===== src/rtl/mips_exc_ctrl.sv =====
`timescale 1ns/1ps
// mips_exc_ctrl: exception / ERET sequencer for the 5-stage MIPS64 pipeline.
// Owns CP0 Status(12), Cause(13), EPC(14). A taken event runs
// IDLE -> FLUSH -> REDIRECT and then steers the PC to the vector or EPC.
// Optional build macro EXC_TIMER_IRQ_EN adds Count(9)/Compare(11) and IP7.
//
// state    | meaning
// ---------+-------------------------------------------------------------
// IDLE     | sampling events; normal pipeline flow
// FLUSH    | squashing IF/ID/EX, counter runs down to 0
// REDIRECT | redirect_pc is loaded into the PC this cycle
module mips_exc_ctrl #(
    parameter int                    DATA_WIDTH   = 64,
    parameter logic [DATA_WIDTH-1:0] EXC_VECTOR   = DATA_WIDTH'(64'h0000_0000_8000_0180),
    parameter int                    FLUSH_CYCLES = 2
) (
    input  logic                  clk_i,
    input  logic                  reset_i,
    input  logic                  id_valid_i,
    input  logic [DATA_WIDTH-1:0] id_pc_i,
    input  logic                  except_i,
    input  logic                  syscall_i,
    input  logic                  eret_i,
    input  logic                  ex_valid_i,
    input  logic [DATA_WIDTH-1:0] ex_pc_i,
    input  logic                  ex_overflow_i,
    input  logic                  irq_i,
    input  logic                  cp0_wr_en_i,
    input  logic [4:0]            cp0_addr_i,
    input  logic [DATA_WIDTH-1:0] cp0_wdata_i,
    output logic [DATA_WIDTH-1:0] cp0_rdata_o,
    output logic                  flush_o,
    output logic                  stall_o,
    output logic                  redirect_valid_o,
    output logic [DATA_WIDTH-1:0] redirect_pc_o,
    output logic [DATA_WIDTH-1:0] epc_o,
    output logic                  exl_o
);

    localparam int CW = (FLUSH_CYCLES > 1) ? $clog2(FLUSH_CYCLES) : 1;

    localparam logic [4:0] A_COUNT   = 5'd9;
    localparam logic [4:0] A_COMPARE = 5'd11;
    localparam logic [4:0] A_STATUS  = 5'd12;
    localparam logic [4:0] A_CAUSE   = 5'd13;
    localparam logic [4:0] A_EPC     = 5'd14;

    localparam logic [4:0] EXC_INT = 5'd0;
    localparam logic [4:0] EXC_SYS = 5'd8;
    localparam logic [4:0] EXC_RI  = 5'd10;
    localparam logic [4:0] EXC_OV  = 5'd12;

    typedef enum logic [1:0] {
        S_IDLE     = 2'd0,
        S_FLUSH    = 2'd1,
        S_REDIRECT = 2'd2
    } state_t;

    state_t                state_q, state_d;
    logic [CW-1:0]         cnt_q, cnt_d;
    logic [DATA_WIDTH-1:0] target_q, target_d;

    logic                  ie_q, ie_d;
    logic                  exl_q, exl_d;
    logic [7:0]            im_q, im_d;
    logic [4:0]            exccode_q, exccode_d;
    logic [1:0]            ip_sw_q, ip_sw_d;
    logic                  ip2_q;
    logic [DATA_WIDTH-1:0] epc_q, epc_d;
    logic                  ip7;

    logic [7:0]            ip;
    logic                  is_idle;
    logic                  ev_ov, ev_ri, ev_sys, ev_eret, ev_int;
    logic                  trap_take, eret_take, event_take;
    logic [4:0]            trap_code;
    logic [DATA_WIDTH-1:0] victim_pc;
    logic [31:0]           status_rd, cause_rd;
    logic                  wr_status, wr_cause, wr_epc;

    assign ip      = {ip7, 4'b0000, ip2_q, ip_sw_q};
    assign is_idle = (state_q == S_IDLE);

    assign ev_ov   = ex_valid_i & ex_overflow_i;
    assign ev_ri   = id_valid_i & except_i;
    assign ev_sys  = id_valid_i & syscall_i;
    assign ev_eret = id_valid_i & eret_i;
    assign ev_int  = ie_q & ~exl_q & (|(ip & im_q));

    // ERET outranks a pending interrupt but loses to any synchronous trap
    assign trap_take  = is_idle & (ev_ov | ev_ri | ev_sys | (ev_int & ~ev_eret));
    assign eret_take  = is_idle & ev_eret & ~(ev_ov | ev_ri | ev_sys);
    assign event_take = trap_take | eret_take;

    // Pick the winning cause code and the PC of the squashed instruction
    always_comb begin
        trap_code = EXC_INT;
        victim_pc = id_pc_i;
        if (ev_ov) begin
            trap_code = EXC_OV;
            victim_pc = ex_pc_i;
        end else if (ev_ri) begin
            trap_code = EXC_RI;
        end else if (ev_sys) begin
            trap_code = EXC_SYS;
        end
    end

    // Sequencer next-state: latch target on entry, count flush cycles down
    always_comb begin
        state_d  = state_q;
        cnt_d    = cnt_q;
        target_d = target_q;
        unique case (state_q)
            S_IDLE: begin
                if (event_take) begin
                    state_d  = S_FLUSH;
                    cnt_d    = CW'(FLUSH_CYCLES - 1);
                    target_d = trap_take ? EXC_VECTOR : epc_q;
                end
            end
            S_FLUSH: begin
                if (cnt_q == '0) begin
                    state_d = S_REDIRECT;
                end else begin
                    cnt_d = cnt_q - CW'(1);
                end
            end
            S_REDIRECT: state_d = S_IDLE;
            default:    state_d = S_IDLE;
        endcase
    end

    assign flush_o          = event_take | (state_q == S_FLUSH);
    assign stall_o          = ~is_idle | event_take;
    assign redirect_valid_o = (state_q == S_REDIRECT);
    assign redirect_pc_o    = target_q;
    assign epc_o            = epc_q;
    assign exl_o            = exl_q;

    assign wr_status = cp0_wr_en_i & (cp0_addr_i == A_STATUS);
    assign wr_cause  = cp0_wr_en_i & (cp0_addr_i == A_CAUSE);
    assign wr_epc    = cp0_wr_en_i & (cp0_addr_i == A_EPC);

    // CP0 next-state: MTC0 first, then trap/ERET overrides the fields it owns
    always_comb begin
        ie_d      = ie_q;
        exl_d     = exl_q;
        im_d      = im_q;
        exccode_d = exccode_q;
        ip_sw_d   = ip_sw_q;
        epc_d     = epc_q;
        if (wr_status) begin
            ie_d  = cp0_wdata_i[0];
            exl_d = cp0_wdata_i[1];
            im_d  = cp0_wdata_i[15:8];
        end
        if (wr_cause) begin
            ip_sw_d = cp0_wdata_i[9:8];
        end
        if (wr_epc) begin
            epc_d = cp0_wdata_i;
        end
        if (trap_take) begin
            exccode_d = trap_code;
            exl_d     = 1'b1;
            if (!exl_q) begin
                epc_d = victim_pc;
            end
        end
        if (eret_take) begin
            exl_d = 1'b0;
        end
    end

    // Sequencer and CP0 state registers
    always_ff @(posedge clk_i) begin
        if (reset_i) begin
            state_q   <= S_IDLE;
            cnt_q     <= '0;
            target_q  <= '0;
            ie_q      <= 1'b0;
            exl_q     <= 1'b0;
            im_q      <= '0;
            exccode_q <= '0;
            ip_sw_q   <= '0;
            ip2_q     <= 1'b0;
            epc_q     <= '0;
        end else begin
            state_q   <= state_d;
            cnt_q     <= cnt_d;
            target_q  <= target_d;
            ie_q      <= ie_d;
            exl_q     <= exl_d;
            im_q      <= im_d;
            exccode_q <= exccode_d;
            ip_sw_q   <= ip_sw_d;
            ip2_q     <= irq_i;
            epc_q     <= epc_d;
        end
    end

    assign status_rd = {16'h0000, im_q, 6'b000000, exl_q, ie_q};
    assign cause_rd  = {16'h0000, ip, 1'b0, exccode_q, 2'b00};

`ifdef EXC_TIMER_IRQ_EN
    logic [31:0] count_q, count_d;
    logic [31:0] compare_q, compare_d;
    logic        ip7_q, ip7_d;

    // Free-running Count; match uses the pre-increment value, IP7 clears on Compare write
    always_comb begin
        count_d   = count_q + 32'd1;
        compare_d = compare_q;
        ip7_d     = ip7_q;
        if (count_q == compare_q) begin
            ip7_d = 1'b1;
        end
        if (cp0_wr_en_i && (cp0_addr_i == A_COUNT)) begin
            count_d = cp0_wdata_i[31:0];
        end
        if (cp0_wr_en_i && (cp0_addr_i == A_COMPARE)) begin
            compare_d = cp0_wdata_i[31:0];
            ip7_d     = 1'b0;
        end
    end

    // Timer registers
    always_ff @(posedge clk_i) begin
        if (reset_i) begin
            count_q   <= '0;
            compare_q <= '0;
            ip7_q     <= 1'b0;
        end else begin
            count_q   <= count_d;
            compare_q <= compare_d;
            ip7_q     <= ip7_d;
        end
    end

    assign ip7 = ip7_q;

    // CP0 read port, zero-extended
    always_comb begin
        cp0_rdata_o = '0;
        case (cp0_addr_i)
            A_COUNT:   cp0_rdata_o = DATA_WIDTH'(count_q);
            A_COMPARE: cp0_rdata_o = DATA_WIDTH'(compare_q);
            A_STATUS:  cp0_rdata_o = DATA_WIDTH'(status_rd);
            A_CAUSE:   cp0_rdata_o = DATA_WIDTH'(cause_rd);
            A_EPC:     cp0_rdata_o = epc_q;
            default:   cp0_rdata_o = '0;
        endcase
    end
`else
    assign ip7 = 1'b0;

    // CP0 read port, zero-extended; Count/Compare are absent and read as 0
    always_comb begin
        cp0_rdata_o = '0;
        case (cp0_addr_i)
            A_STATUS: cp0_rdata_o = DATA_WIDTH'(status_rd);
            A_CAUSE:  cp0_rdata_o = DATA_WIDTH'(cause_rd);
            A_EPC:    cp0_rdata_o = epc_q;
            default:  cp0_rdata_o = '0;
        endcase
    end
`endif

endmodule


===== config.mk =====
export PLATFORM = asap7
export DESIGN_NAME = mips_exc_ctrl
export DESIGN_NICKNAME = d
export VERILOG_FILES = /design/src/rtl/mips_exc_ctrl.sv
export SDC_FILE = /design/constraint.sdc
export NUM_CORES = 1
export LEC_CHECK = 0
export BUFFER_PORTS_ARGS = -buffer_cell BUFx2_ASAP7_75t_R
export CORE_ASPECT_RATIO = 0.7
export CORE_MARGIN = 2
export CORE_UTILIZATION = 51
export CORNER = WC
export CTS_CLUSTER_DIAMETER = 30
export CTS_CLUSTER_SIZE = 30
export DETAILED_ROUTE_END_ITERATION = 8
export HOLD_SLACK_MARGIN = 15.0
export PLACE_DENSITY = 0.9
export SLEW_MARGIN = 0
export SYNTH_ARGS = -nofsm -noshare
export SYNTH_HDL_FRONTEND = slang
export SYNTH_SLANG_ARGS = --single-unit

===== constraint.sdc =====
# times in ps, capacitances in fF
create_clock -name clk_i -period 590 [get_ports clk_i]
set_input_delay 29.5 -clock clk_i [delete_from_list [all_inputs] [get_ports clk_i]]
set_output_delay 29.5 -clock clk_i [all_outputs]
set_load 5 [all_outputs]

# Yosys cells after proc, flatten, opt, wreduce, memory -nomap -nowiden
# Cells that the tools add are included.
[totals]
ff_bits = 149
input_bits = 207
out_inout_bits = 196
elab_cells = 67
[classes]
n_addsub = 1
eq_ne = 7
mux = 17
bitwise = 24
n_reduce_logical = 8
[op_table]
columns = ["cell", "n"]
rows = [
  ["64-bit two-way mux", 5],
  ["64-bit one-hot mux with 3 select lines", 1],
  ["5-bit by 4-bit == test with 1-bit output, second input constant", 3],
  ["1-bit bitwise AND", 13],
  ["4-bit two-way mux", 3],
  ["3-bit by 8-bit bitwise AND with 8-bit output", 1],
  ["8-bit OR reduction", 1],
  ["1-bit bitwise OR", 6],
  ["2-bit AND reduction", 3],
  ["1-bit two-way mux", 4],
  ["2-bit two-way mux", 2],
  ["1-bit inverter", 4],
  ["2-bit one-hot mux with 2 select lines", 1],
  ["2-bit nonzero test", 2],
  ["2-bit by 1-bit == test with 1-bit output, second input constant", 1],
  ["2-bit == test, second input constant", 1],
  ["2-bit zero test", 1],
  ["2-bit by 1-bit inequality test with 1-bit output, second input constant", 1],
  ["2-bit inequality test, second input constant", 1],
  ["1-bit one-hot mux with 2 select lines", 1],
  ["2-bit OR reduction", 1],
  ["1-bit subtractor, second input constant", 1],
]

# Longest topological paths before layout
# Gate-level depths: netlist (run 1).
[logic_depth]
word_depth = 9
ltp_mapped = 8
mapped_depth_nobuf = 5

# Worst setup path after synthesis (run 1)
# Ideal clock, no wire load.
[synth_path]
path_kind = "reg-to-reg"
startpoint = "register exl_q (netlist: exl_o)"
endpoint = "register epc_q[57] (netlist: epc_o[57])"
setup_time_ps = 7.9
arrival_ps = 449.4
t_required_ps = 582.1
slack_ps = 132.7
stages_incl_launch_ff = 9
n_path_buf = 3
synth_period_minus_slack_ps = 457.3
path_cell_list = "DFFHQNx1 INVx1 OR4x1 AO21x1 BUFx6f BUFx6f OR2x2 OA211x2 BUFx6f"
[synth_via]
elab_chain_len = 7
elab_cells_between_ends = 8
cone_classes = "2 x mux; 6 x bitwise"
[synth_rtl]
columns = ["element", "line", "source"]
rows = [
  ["from (decl)", "64", "logic exl_q, exl_d;"],
  ["from (signal assigned)", "194", "exl_q <= exl_d;"],
  ["1-bit inverter", "88", "assign ev_int = ie_q & ~exl_q & (|(ip & im_q));"],
  ["1-bit bitwise AND (2 in series)", "88", ""],
  ["1-bit bitwise AND", "91", "assign trap_take = is_idle & (ev_ov | ev_ri | ev_sys | (ev_int & ~ev_eret));"],
  ["1-bit bitwise OR", "91", ""],
  ["1-bit bitwise AND", "91", ""],
  ["64-bit two-way mux (*)", "164", "if (trap_take) begin"],
  ["to (signal assigned)", "199", "epc_q <= epc_d;"],
  ["to (decl)", "69", "logic [DATA_WIDTH-1:0] epc_q, epc_d;"],
]
# Every way passes the cells marked *; elsewhere a longest branch is shown, timed or not.
# A chain may end at the register's enable or synchronous reset.

# Worst setup path in the final report (run 1)
[layout_path]
startpoint = "register im_q[1]"
endpoint = "output flush_o"
[layout_via]
elab_chain_len = 8
[layout_rtl]
columns = ["element", "line", "source"]
rows = [
  ["from (decl)", "65", "logic [7:0] im_q, im_d;"],
  ["from (signal assigned)", "195", "im_q <= im_d;"],
  ["3-bit by 8-bit bitwise AND with 8-bit output", "88", ""],
  ["8-bit OR reduction", "88", ""],
  ["1-bit bitwise AND", "88", ""],
  ["1-bit bitwise AND", "91", ""],
  ["1-bit bitwise OR", "91", ""],
  ["1-bit bitwise AND", "91", ""],
  ["1-bit bitwise OR", "93", "assign event_take = trap_take | eret_take;"],
  ["1-bit bitwise OR", "134", "assign flush_o = event_take | (state_q == S_FLUSH);"],
  ["to (decl)", "32", "output logic flush_o,"],
]
# No other way between the ends.

==> impl_metrics.ini, run 1 <==
[floorplan]
die_width_um = 23.2
io_pins = 403
rows = 49
die_area_um2 = 404
fp.dieH_um = 17.4
core_area_um2 = 253
start_util_pct = 52.0

[detailed_routing]
drt_iter0_drc = 312
drt_pre_antenna_iters = 4
avgViaCountPerCell = 7.29
ant_nets = 0
post_drt_wl_per_cell_um = 2.60
drc_errors = 0
wl_mm = 4.31
num_vias = 12086

[worst_hold_path]
holdPathStages = 4
hold_path.startpoint = id_pc_i[4]
hp-class = input port to flip-flop
min_to = epc_o[4]

[worst_setup_path]
r2r_start = im_q[1]
crit_required_ps = 561
reg2reg_to = epc_o[57]
worstSetupEndpointType = output port
crit_buf_inv = 1
reg2reg_depth = 7
startpoint_type = flip-flop
cpPeakStageDelay_ps = 95
crit_family = compound AO/OA/AOI/OAI gates
cp_data_arrival_time_ps = 541
crit_chain = OA222x2 > OR4x1 > AO21x2 > NAND2x2 > AO21x1 > BUFx2
cp_max_fo = 7
critical_path_class = flip-flop to output port
rrSetupSlack_ps = 61
critPathSlowestCell = DFFHQNx1

[sta]
skew_ps = 8.24
timing.hold.ws_ps = 22.5
fin_crit_ps = 571
hold_violations = 0
slew_headroom_pct = 12.2
tightest_slew_ps = 281
tns_ps = 0
drv_slew = 0
rsz0062_at_grt = false
setup_viol = 0
fmax_mhz = 1750
timing.final.ws_setup_ps = 19.1
period_share_pct = 96.8

[cts]
postCtsSetupBuffers = 0
cts-buffers-inserted = 17
cts_tree = built
cts.reportedPaths.clkPinSlew_ps = 24
cts_sinks = 147
htree_levels = 4
cts_root_buffer = BUFx4
clk_latency_ps = 125
cts_buffer_depth = 2

[power]
power_leakage_uw = 2.37
finalPower_uw = 805
peakVddDrop_mv = 2.44
power_density_nw_per_um2 = 4930

[grt]
first_global_vias = 10989
grt_pass1_wl_mm = 6.26
grt_remaining_overflow = 0
grt.total_usage_pct = 12.3
grt_max_degree = 65

[synth]
synth_cell_types = 26
ys_ff_latch = 147
synth_top_area_share_pct = 32.6
synth_warnings = 1
synth.area.top_cells = DFFHQNx1 (33%), OA211x2 (12%), AO21x1 (8.8%)
synthCells = 1156
synth_nets = 1363
synth_top_area_cell = DFFHQNx1
synth_seq_area_share_pct = 32.6
syn_avg_cell_area_um2 = 0.114
syn_area_um2 = 132

[placement]
dp.final_hpwl_mm = 3.10
post-place-ws_ps = 97.2
gp_congestion = 0.577
place_area_um2 = 145
port_buffers = 402

[final_layout]
diodes = 0
syn2layout_area_growth_pct = 24.3
final_layout_size_suffix_gt1_share_pct = 58.9
stdcell_area_um2 = 164
final.fill_count = 1161
nets = 1754

[job]
cap_violations = 0

[status]
status = completed
-- cells by family (layout without fill, tap and decap cells) --
family / count (synthesis) / in the layout / share of synthesized area [%]
AO/OA/AOI/OAI: 297 / 297 / 23.8
buffers and inverters: 364 / 767 / 20.2
flip-flops: 147 / 147 / 32.6
AND/OR/NAND/NOR: 348 / 348 / 23.3
-- cell usage after synthesis --
library cell,instances
OR3x1,1
BUFx4f,1
OA21x2,5
OA222x2,4
BUFx12f,5
AND2x2,72
NAND2x1,77
AND2x4,1
AND3x1,64
OR4x1,5
AOI21x1,4
BUFx6f,24
NOR2x1,54
OR5x1,2
DFFHQNx1,147
OR2x2,68
AND4x1,3
INVx1,141
BUFx2,94
OAI21x1,1
AO21x1,132
BUFx3,99
AND5x1,1
OA211x2,138
OAI22x1,12
AOI211x1,1
-- area by class of cell --
class / instances / area (um^2) / area share [%]
sequential: 147 / 42.9 / 26.2
multi-input combinational: 645 / 62.2 / 38.0
tap: 98 / 2.86 / 1.75
clock buffer: 27 / 5.25 / 3.21
timing repair buffer: 595 / 43.9 / 26.8
inverter: 141 / 6.20 / 3.79
clock inverter: 4 / 0.321 / 0.196
-- power breakdown --
part           switching (uW)  leakage (uW)  internal [uW]
logic                     144          1.87            127
registers                19.5         0.392            277
clock network            91.1         0.112            145
total                     254          2.37            549
-- layer usage --
metal  routed length [um]  up-vias  track usage [%]
M4                    745      286             7.10
M1                      -     4446                -
M2                   1350     6125             24.6
M3                   1930     1229             24.0
M5                    281        0             4.45
M6                      0        0                0
M7                      0        -                0
-- what timing repair did --
action | in CTS | in global routing
endpoints found under the hold margin | 83 | 1
pin swaps | 0 | 0
endpoints found under the setup margin | 2 | 2
hold buffers | 171 | 1
gates resized for setup | 1 | 1
-- worst min-delay path: cells and delay by family --
kind            cells  cell delay [ps]
compound gates      2               63
simple gates        1               29
buf+inv             1               19
-- metrics by stage --
step | utilization (%) | cells
floorplan | - | 1156
global placement | 57.5 | 1454
detailed placement | 57.5 | 1454
CTS | 64.6 | 1656
global route | 64.6 | 1657
finish | 64.6 | 1657
-- registers in the layout (all words and copies together) (netlist names) --
name	count
ie_q	1
exccode_q	3
ip_sw_q	2
epc_o	64
im_q	8
ip2_q	1
redirect_pc_o	64
cnt_q	1
exl_o	1
state_q	2
-- layout by cell type (no fill, tap or decap), types with 2 or more instances in the layout --
master | Yosys | routed
INVx3 | 0 | 4
OA222x2 | 4 | 4
AOI21x1 | 4 | 4
OAI22x1 | 12 | 12
BUFx4f | 1 | 3
OA211x2 | 138 | 138
AND4x1 | 3 | 3
OR4x1 | 5 | 5
OA21x2 | 5 | 5
BUFx10 | 0 | 21
BUFx6f | 24 | 5
BUFx3 | 99 | 5
AND3x1 | 64 | 64
AND2x2 | 72 | 72
INVx1 | 141 | 140
AO21x1 | 132 | 130
OR5x1 | 2 | 2
NOR2x1 | 54 | 54
OR2x2 | 68 | 68
AO21x2 | 0 | 2
DFFHQNx1 | 147 | 147
NAND2x1 | 77 | 76
BUFx2 | 94 | 585
-- worst max path at each step --
stage	startpoint	end	slack, ps	cells after the start
detailed placement	im_q[1]	epc_o[0]	97	6
global placement	im_q[1]	epc_o[15]	106	6
global route	im_q[1]	flush_o	5	6
finish	im_q[1]	flush_o	19	6
floorplan	exl_o	epc_o[57]	133	8
CTS	im_q[1]	flush_o	15	6
Note: power is estimated with default switching activity, not from simulation.
==> inputs of run 2 (changes only) <==
--- a/config.mk
+++ b/config.mk
@@ -5,6 +5,7 @@
 export SDC_FILE = /design/constraint.sdc
 export NUM_CORES = 1
 export LEC_CHECK = 0
+export ABC_CLOCK_PERIOD_IN_PS = 590
 export BUFFER_PORTS_ARGS = -buffer_cell BUFx2_ASAP7_75t_R
 export CORE_ASPECT_RATIO = 0.7
 export CORE_MARGIN = 2
==> constraint.sdc (replaced) <==
# times in ps, capacitances in fF
create_clock -name clk_i -period 590 [get_ports clk_i]
set_input_delay 118 -clock clk_i [delete_from_list [all_inputs] [get_ports clk_i]]
set_output_delay 118 -clock clk_i [all_outputs]
set_load 5 [all_outputs]
==> run 2 against run 1 <==
Effect of this change: the run now ends with setup timing unresolved; utilization shrank 4.4 points; combinational power shrank 9.2%; largest power group unchanged; fmax shrank 4.6%; critical endpoint unchanged.
==> impl_metrics.ini, run 2 (synthesis gave the netlist of run 1 again) <==
[status]
status = complete, but fails checks
violations = setup timing

[final_layout]
syn2layout_area_growth_pct = 15.8
diodes = 0
final_common_cell = BUFx2
final_layout_size_suffix_gt1_share_pct = 54.1
final.fill_count = 1310
final_cell_mix = BUFx2 (415), DFFHQNx1 (146), INVx1 (140)
fin_cells = 1497
nets = 1593
stdcell_area_um2 = 152

[cts]
cts_tree = built
cts_sinks = 147
cts.reportedPaths.clkPinSlew_ps = 23
cts-buffers-inserted = 17
clk_latency_ps = 124
htree_levels = 4
cts_buffer_depth = 2
cts_root_buffer = BUFx4

[power]
swShare_pct = 31.2
power.switching_uw = 245
power_density_nw_per_um2 = 5160
power_leakage_uw = 2.20
combPwrFrac_pct = 31.4
clkPwrFrac_pct = 30.9
finalPower_uw = 786
p_seq_share_pct = 37.7
p_int_uw = 539
peakVddDrop_mv = 1.95

[job]
cap_violations = 0

[sta]
period_share_pct = 101
skew_ps = 7.68
tightest_slew_ps = 202
drv_slew = 0
fin_crit_ps = 598
slew_headroom_pct = 36.9
rsz0062_at_grt = true
fmax_mhz = 1670
tns_ps = -14.8
timing.final.ws_setup_ps = -8.19
setup_viol = 2
hold_violations = 0

[worst_setup_path]
crit_required_ps = 472
startpoint_type = flip-flop
critical_path_class = flip-flop to output port
worstSetupEndpointType = output port
cp_data_arrival_time_ps = 480
cp_max_fo = 3

[detailed_routing]
drc_errors = 0
wl_mm = 3.99
avgViaCountPerCell = 7.33
drt_pre_antenna_iters = 4
ant_nets = 0
drt_iter0_drc = 219
num_vias = 10970
post_drt_wl_per_cell_um = 2.66

[grt]
grt_max_degree = 66
first_global_vias = 9999
grt.total_usage_pct = 11.4
grt_pass1_wl_mm = 5.78
grt_remaining_overflow = 0

[floorplan]
start_util_pct = 52.0
io_pins = 403
die_width_um = 23.2
rows = 49
die_area_um2 = 404
fp.dieH_um = 17.4
core_area_um2 = 253

[placement]
place_area_um2 = 146
port_buffers = 402
dp.final_hpwl_mm = 3.04
place_inst = 1457
post-place-ws_ps = 53.4
gp_congestion = 0.565

[worst_hold_path]
hp-class = input port to flip-flop
==> run 2: cell count changes in the layout (fill, tap and decap cells not counted), sizes merged <==
| cell | previous run | this run |
|---|---|---|
| INV | 145 | 144 |
| BUF | 622 | 463 |
==> run 2: stage by stage <==
stage | hold WS (ps) | utilization [%]
final | 24.1 | 60.3
after global routing | 15.8 | 60.3
after CTS | 19.3 | 60.2
after detailed placement | 84.3 | 57.7
after global placement | 83.1 | 57.7
after floorplan | 80.1 | -
==> run 2: layer usage <==
layer	part of all wire, %	vias to the layer above	GRT usage [%]	routed length [um]
M1	-	4125	-	-
M2	34	5543	24.0	1340
M3	42	1033	20.5	1680
M4	17	269	6.69	662
M5	7.8	0	5.01	311
M6	0	0	0	0
M7	0	-	0	0
==> run 2: power by group through the flow <==
stage | logic (uW) | registers (uW) | clock network [uW]
2_1_floorplan | 224 | 301 | 0
3_3_place_gp | 242 | 304 | 0
3_5_place_dp | 244 | 304 | 0
4_1_cts | 247 | 297 | 244
5_1_grt | 257 | 298 | 252
6_report | 247 | 296 | 243
==> run 2: cell type report <==
type                    instances  area (um^2)  area share, %
clock buffers                  29         5.58           3.66
clock inverters                 3        0.248          0.163
flip-flops and latches        147         42.9           28.1
repair buffers                434         32.5           21.3
inverters                     141         6.20           4.07
well taps                      98         2.86           1.88
multi-input cells             645         62.1           40.7
==> run 2: what timing repair did <==
action | in CTS | in global routing
hold buffers | 0 | 0
setup endpoints to repair | 2 | 2
gates resized for setup | 4 | 1
pin swaps | 4 | 0
setup buffers | 6 | 2
==> run 2: path summary, 6_finish.rpt <==
kind | start | end | slack [ps] | depth (start not counted)
worst max-delay path | im_q[1] | flush_o | -8 | 6
worst min-delay path | irq_i | ip2_q | 24 | 2
worst max register to register | im_q[1] | redirect_pc_o[40] | 70 | 7
worst min register to register | cnt_q | state_q[1] | 85 | 1
==> run 2: critical path, stage by stage, from the launching register on <==
cell	delay (ps)
DFFHQNx1	91
OA222x2	56
OR4x1	65
AO21x1	43
NAND2x1	29
AO21x1	33
BUFx3	37
==> inputs of run 3 (changes only) <==
--- a/config.mk
+++ b/config.mk
@@ -15,6 +15,7 @@
 export CTS_CLUSTER_SIZE = 30
 export DETAILED_ROUTE_END_ITERATION = 8
 export HOLD_SLACK_MARGIN = 15.0
+export MAX_ROUTING_LAYER = M5
 export PLACE_DENSITY = 0.9
 export SLEW_MARGIN = 0
 export SYNTH_ARGS = -nofsm -noshare
==> run 3 against run 2 <==
Effect of this change: the flow now finishes without violations; first-iteration DRC count rose by 24%; sequential power barely moved; cell count rose by 0.13%; sequential share of layout area barely moved; register-to-register slack barely moved; via count rose by 0.31%; design area rose by 0.13%; global-route usage rose by 3.5 points; clock skew fell by 0.34 ps; critical path depth did not move; non-clock buffer count rose by 4; utilization rose by 0.081 points; critical path type unchanged; critical endpoint unchanged; largest power group unchanged.
==> impl_metrics.ini, run 3 (synthesis gave the netlist of run 1 again) <==
[floorplan]
rows = 49
die_area_um2 = 404
io_pins = 403
start_util_pct = 52.0
die_width_um = 23.2
core_area_um2 = 253
fp.dieH_um = 17.4

[detailed_routing]
ant_nets = 0
drt_iter0_drc = 272
num_vias = 11004
drt_pre_antenna_iters = 6
wl_m4_um = 647
avgViaCountPerCell = 7.34
wl_mm = 3.98
drc_errors = 0
drt-m2-wl_mm = 1.35
wl_m3_mm = 1.65
post_drt_wl_per_cell_um = 2.65

[worst_setup_path]
crit_chain = OA222x2 > OR4x1 > AO21x1 > NAND2x1 > AO21x1 > BUFx3
reg2reg_to = redirect_pc_o[20]
r2r_start = ip_sw_q[0]
worstSetupEndpointType = output port
cp_max_fo = 3
startpoint_type = flip-flop
critical_path_class = flip-flop to output port
cp_data_arrival_time_ps = 469
cpPeakStageDelay_ps = 90
reg2reg_depth = 7
critPathMostFrequentCell = AO21x1
critPathSlowestCell = DFFHQNx1
rrSetupSlack_ps = 72
cp-endpoint = flush_o
startpoint = ip_sw_q[0]
crit_required_ps = 472

[final_layout]
stdcell_area_um2 = 153
syn2layout_area_growth_pct = 16.0
final_cell_mix = BUFx2 (418), DFFHQNx1 (147), INVx1 (140)
final_layout_size_suffix_gt1_share_pct = 54.1
diodes = 0
final_common_cell = BUFx2
nets = 1597

[power]
peakVddDrop_mv = 1.97
combPwrFrac_pct = 31.5
power_leakage_uw = 2.20
p_int_uw = 539
p_seq_share_pct = 37.6
power_density_nw_per_um2 = 5150
swShare_pct = 31.1
power.switching_uw = 245
clkPwrFrac_pct = 30.8

[placement]
dp.final_hpwl_mm = 3.07
gp_congestion = 0.615
place_area_um2 = 146
post-place-ws_ps = 55.2
port_buffers = 402

[cts]
clk_latency_ps = 124
cts_sinks = 147
cts-buffers-inserted = 17
htree_levels = 4
cts_tree = built
cts_root_buffer = BUFx4
cts.reportedPaths.clkPinSlew_ps = 22
cts_buffer_depth = 2

[sta]
period_share_pct = 99.5
timing.final.ws_setup_ps = 2.93
tightest_slew_ps = 199
fmax_mhz = 1700
slew_headroom_pct = 37.8
setup_viol = 0
rsz0062_at_grt = true
fin_crit_ps = 587
drv_slew = 0
tns_ps = 0
hold_violations = 0
skew_ps = 7.34

[status]
status = completed

[job]
cap_violations = 0

[worst_hold_path]
hp-class = input port to flip-flop
holdPathStages = 2

[grt]
grt_max_degree = 66
grt_pass1_wl_mm = 5.77
first_global_vias = 9993
grt.total_usage_pct = 14.9
grt_remaining_overflow = 0
-- run 3: critical path: cells and delay by family (launching register included) --
family | cells | cell delay, ps
compound gates | 3 | 126
buf+inv | 1 | 36
flops | 1 | 90
simple gates | 2 | 92
-- run 3: power groups by stage --
stage                     logic, uW  clock network (uW)  registers [uW]
final                           248                 243             296
after global routing            258                 251             297
after CTS                       248                 243             296
after detailed placement        245                   0             304
after global placement          242                   0             304
after floorplan                 224                   0             301
-- run 3: layer usage --
layer  share of wire, %  vias to the layer above  track usage [%]
M6                    0                        0                -
M3                   41                     1034             20.3
M2                   34                     5574             24.6
M4                   16                      265             6.06
M1                    -                     4131                -
M7                    0                        -                -
M5                  8.4                        0             5.42
-- run 3: timing repair --
item,CTS,global route
resized for setup,4,0
hold endpoints to repair,0,1
setup buffers,8,3
setup endpoints to repair,2,2
hold buffers,0,1
pin swaps,3,0
-- run 3: per-stage QoR --
stage / hold slack, ps / power [uW] / utilization [%] / cells
final: 26.9 / 786 / 60.3 / 1499
after global routing: 21.8 / 807 / 60.3 / 1499
after CTS: 19.3 / 787 / 60.2 / 1495
after detailed placement: 84.9 / 549 / 57.7 / 1457
after global placement: 83.1 / 546 / 57.7 / 1457
after floorplan: 80.1 / 525 / - / 1156
-- run 3: worst min-delay path by stage --
stage	from	slack, ps	to
3_3_place_gp	cnt_q	83	state_q[1]
5_1_grt	reset_i	22	redirect_pc_o[7]
2_1_floorplan	exccode_q[2]	80	exccode_q[2]
4_1_cts	irq_i	19	ip2_q
6_report	reset_i	27	redirect_pc_o[8]
3_5_place_dp	cnt_q	85	state_q[1]
-- run 3: final cells by class --
cell class	instances	area, um^2
timing repair buffer	438	32.8
multi-input combinational	645	62.1
fill	1332	100
sequential	147	42.9
clock inverter	3	0.277
inverter	141	6.20
clock buffer	27	5.48
tap	98	2.86
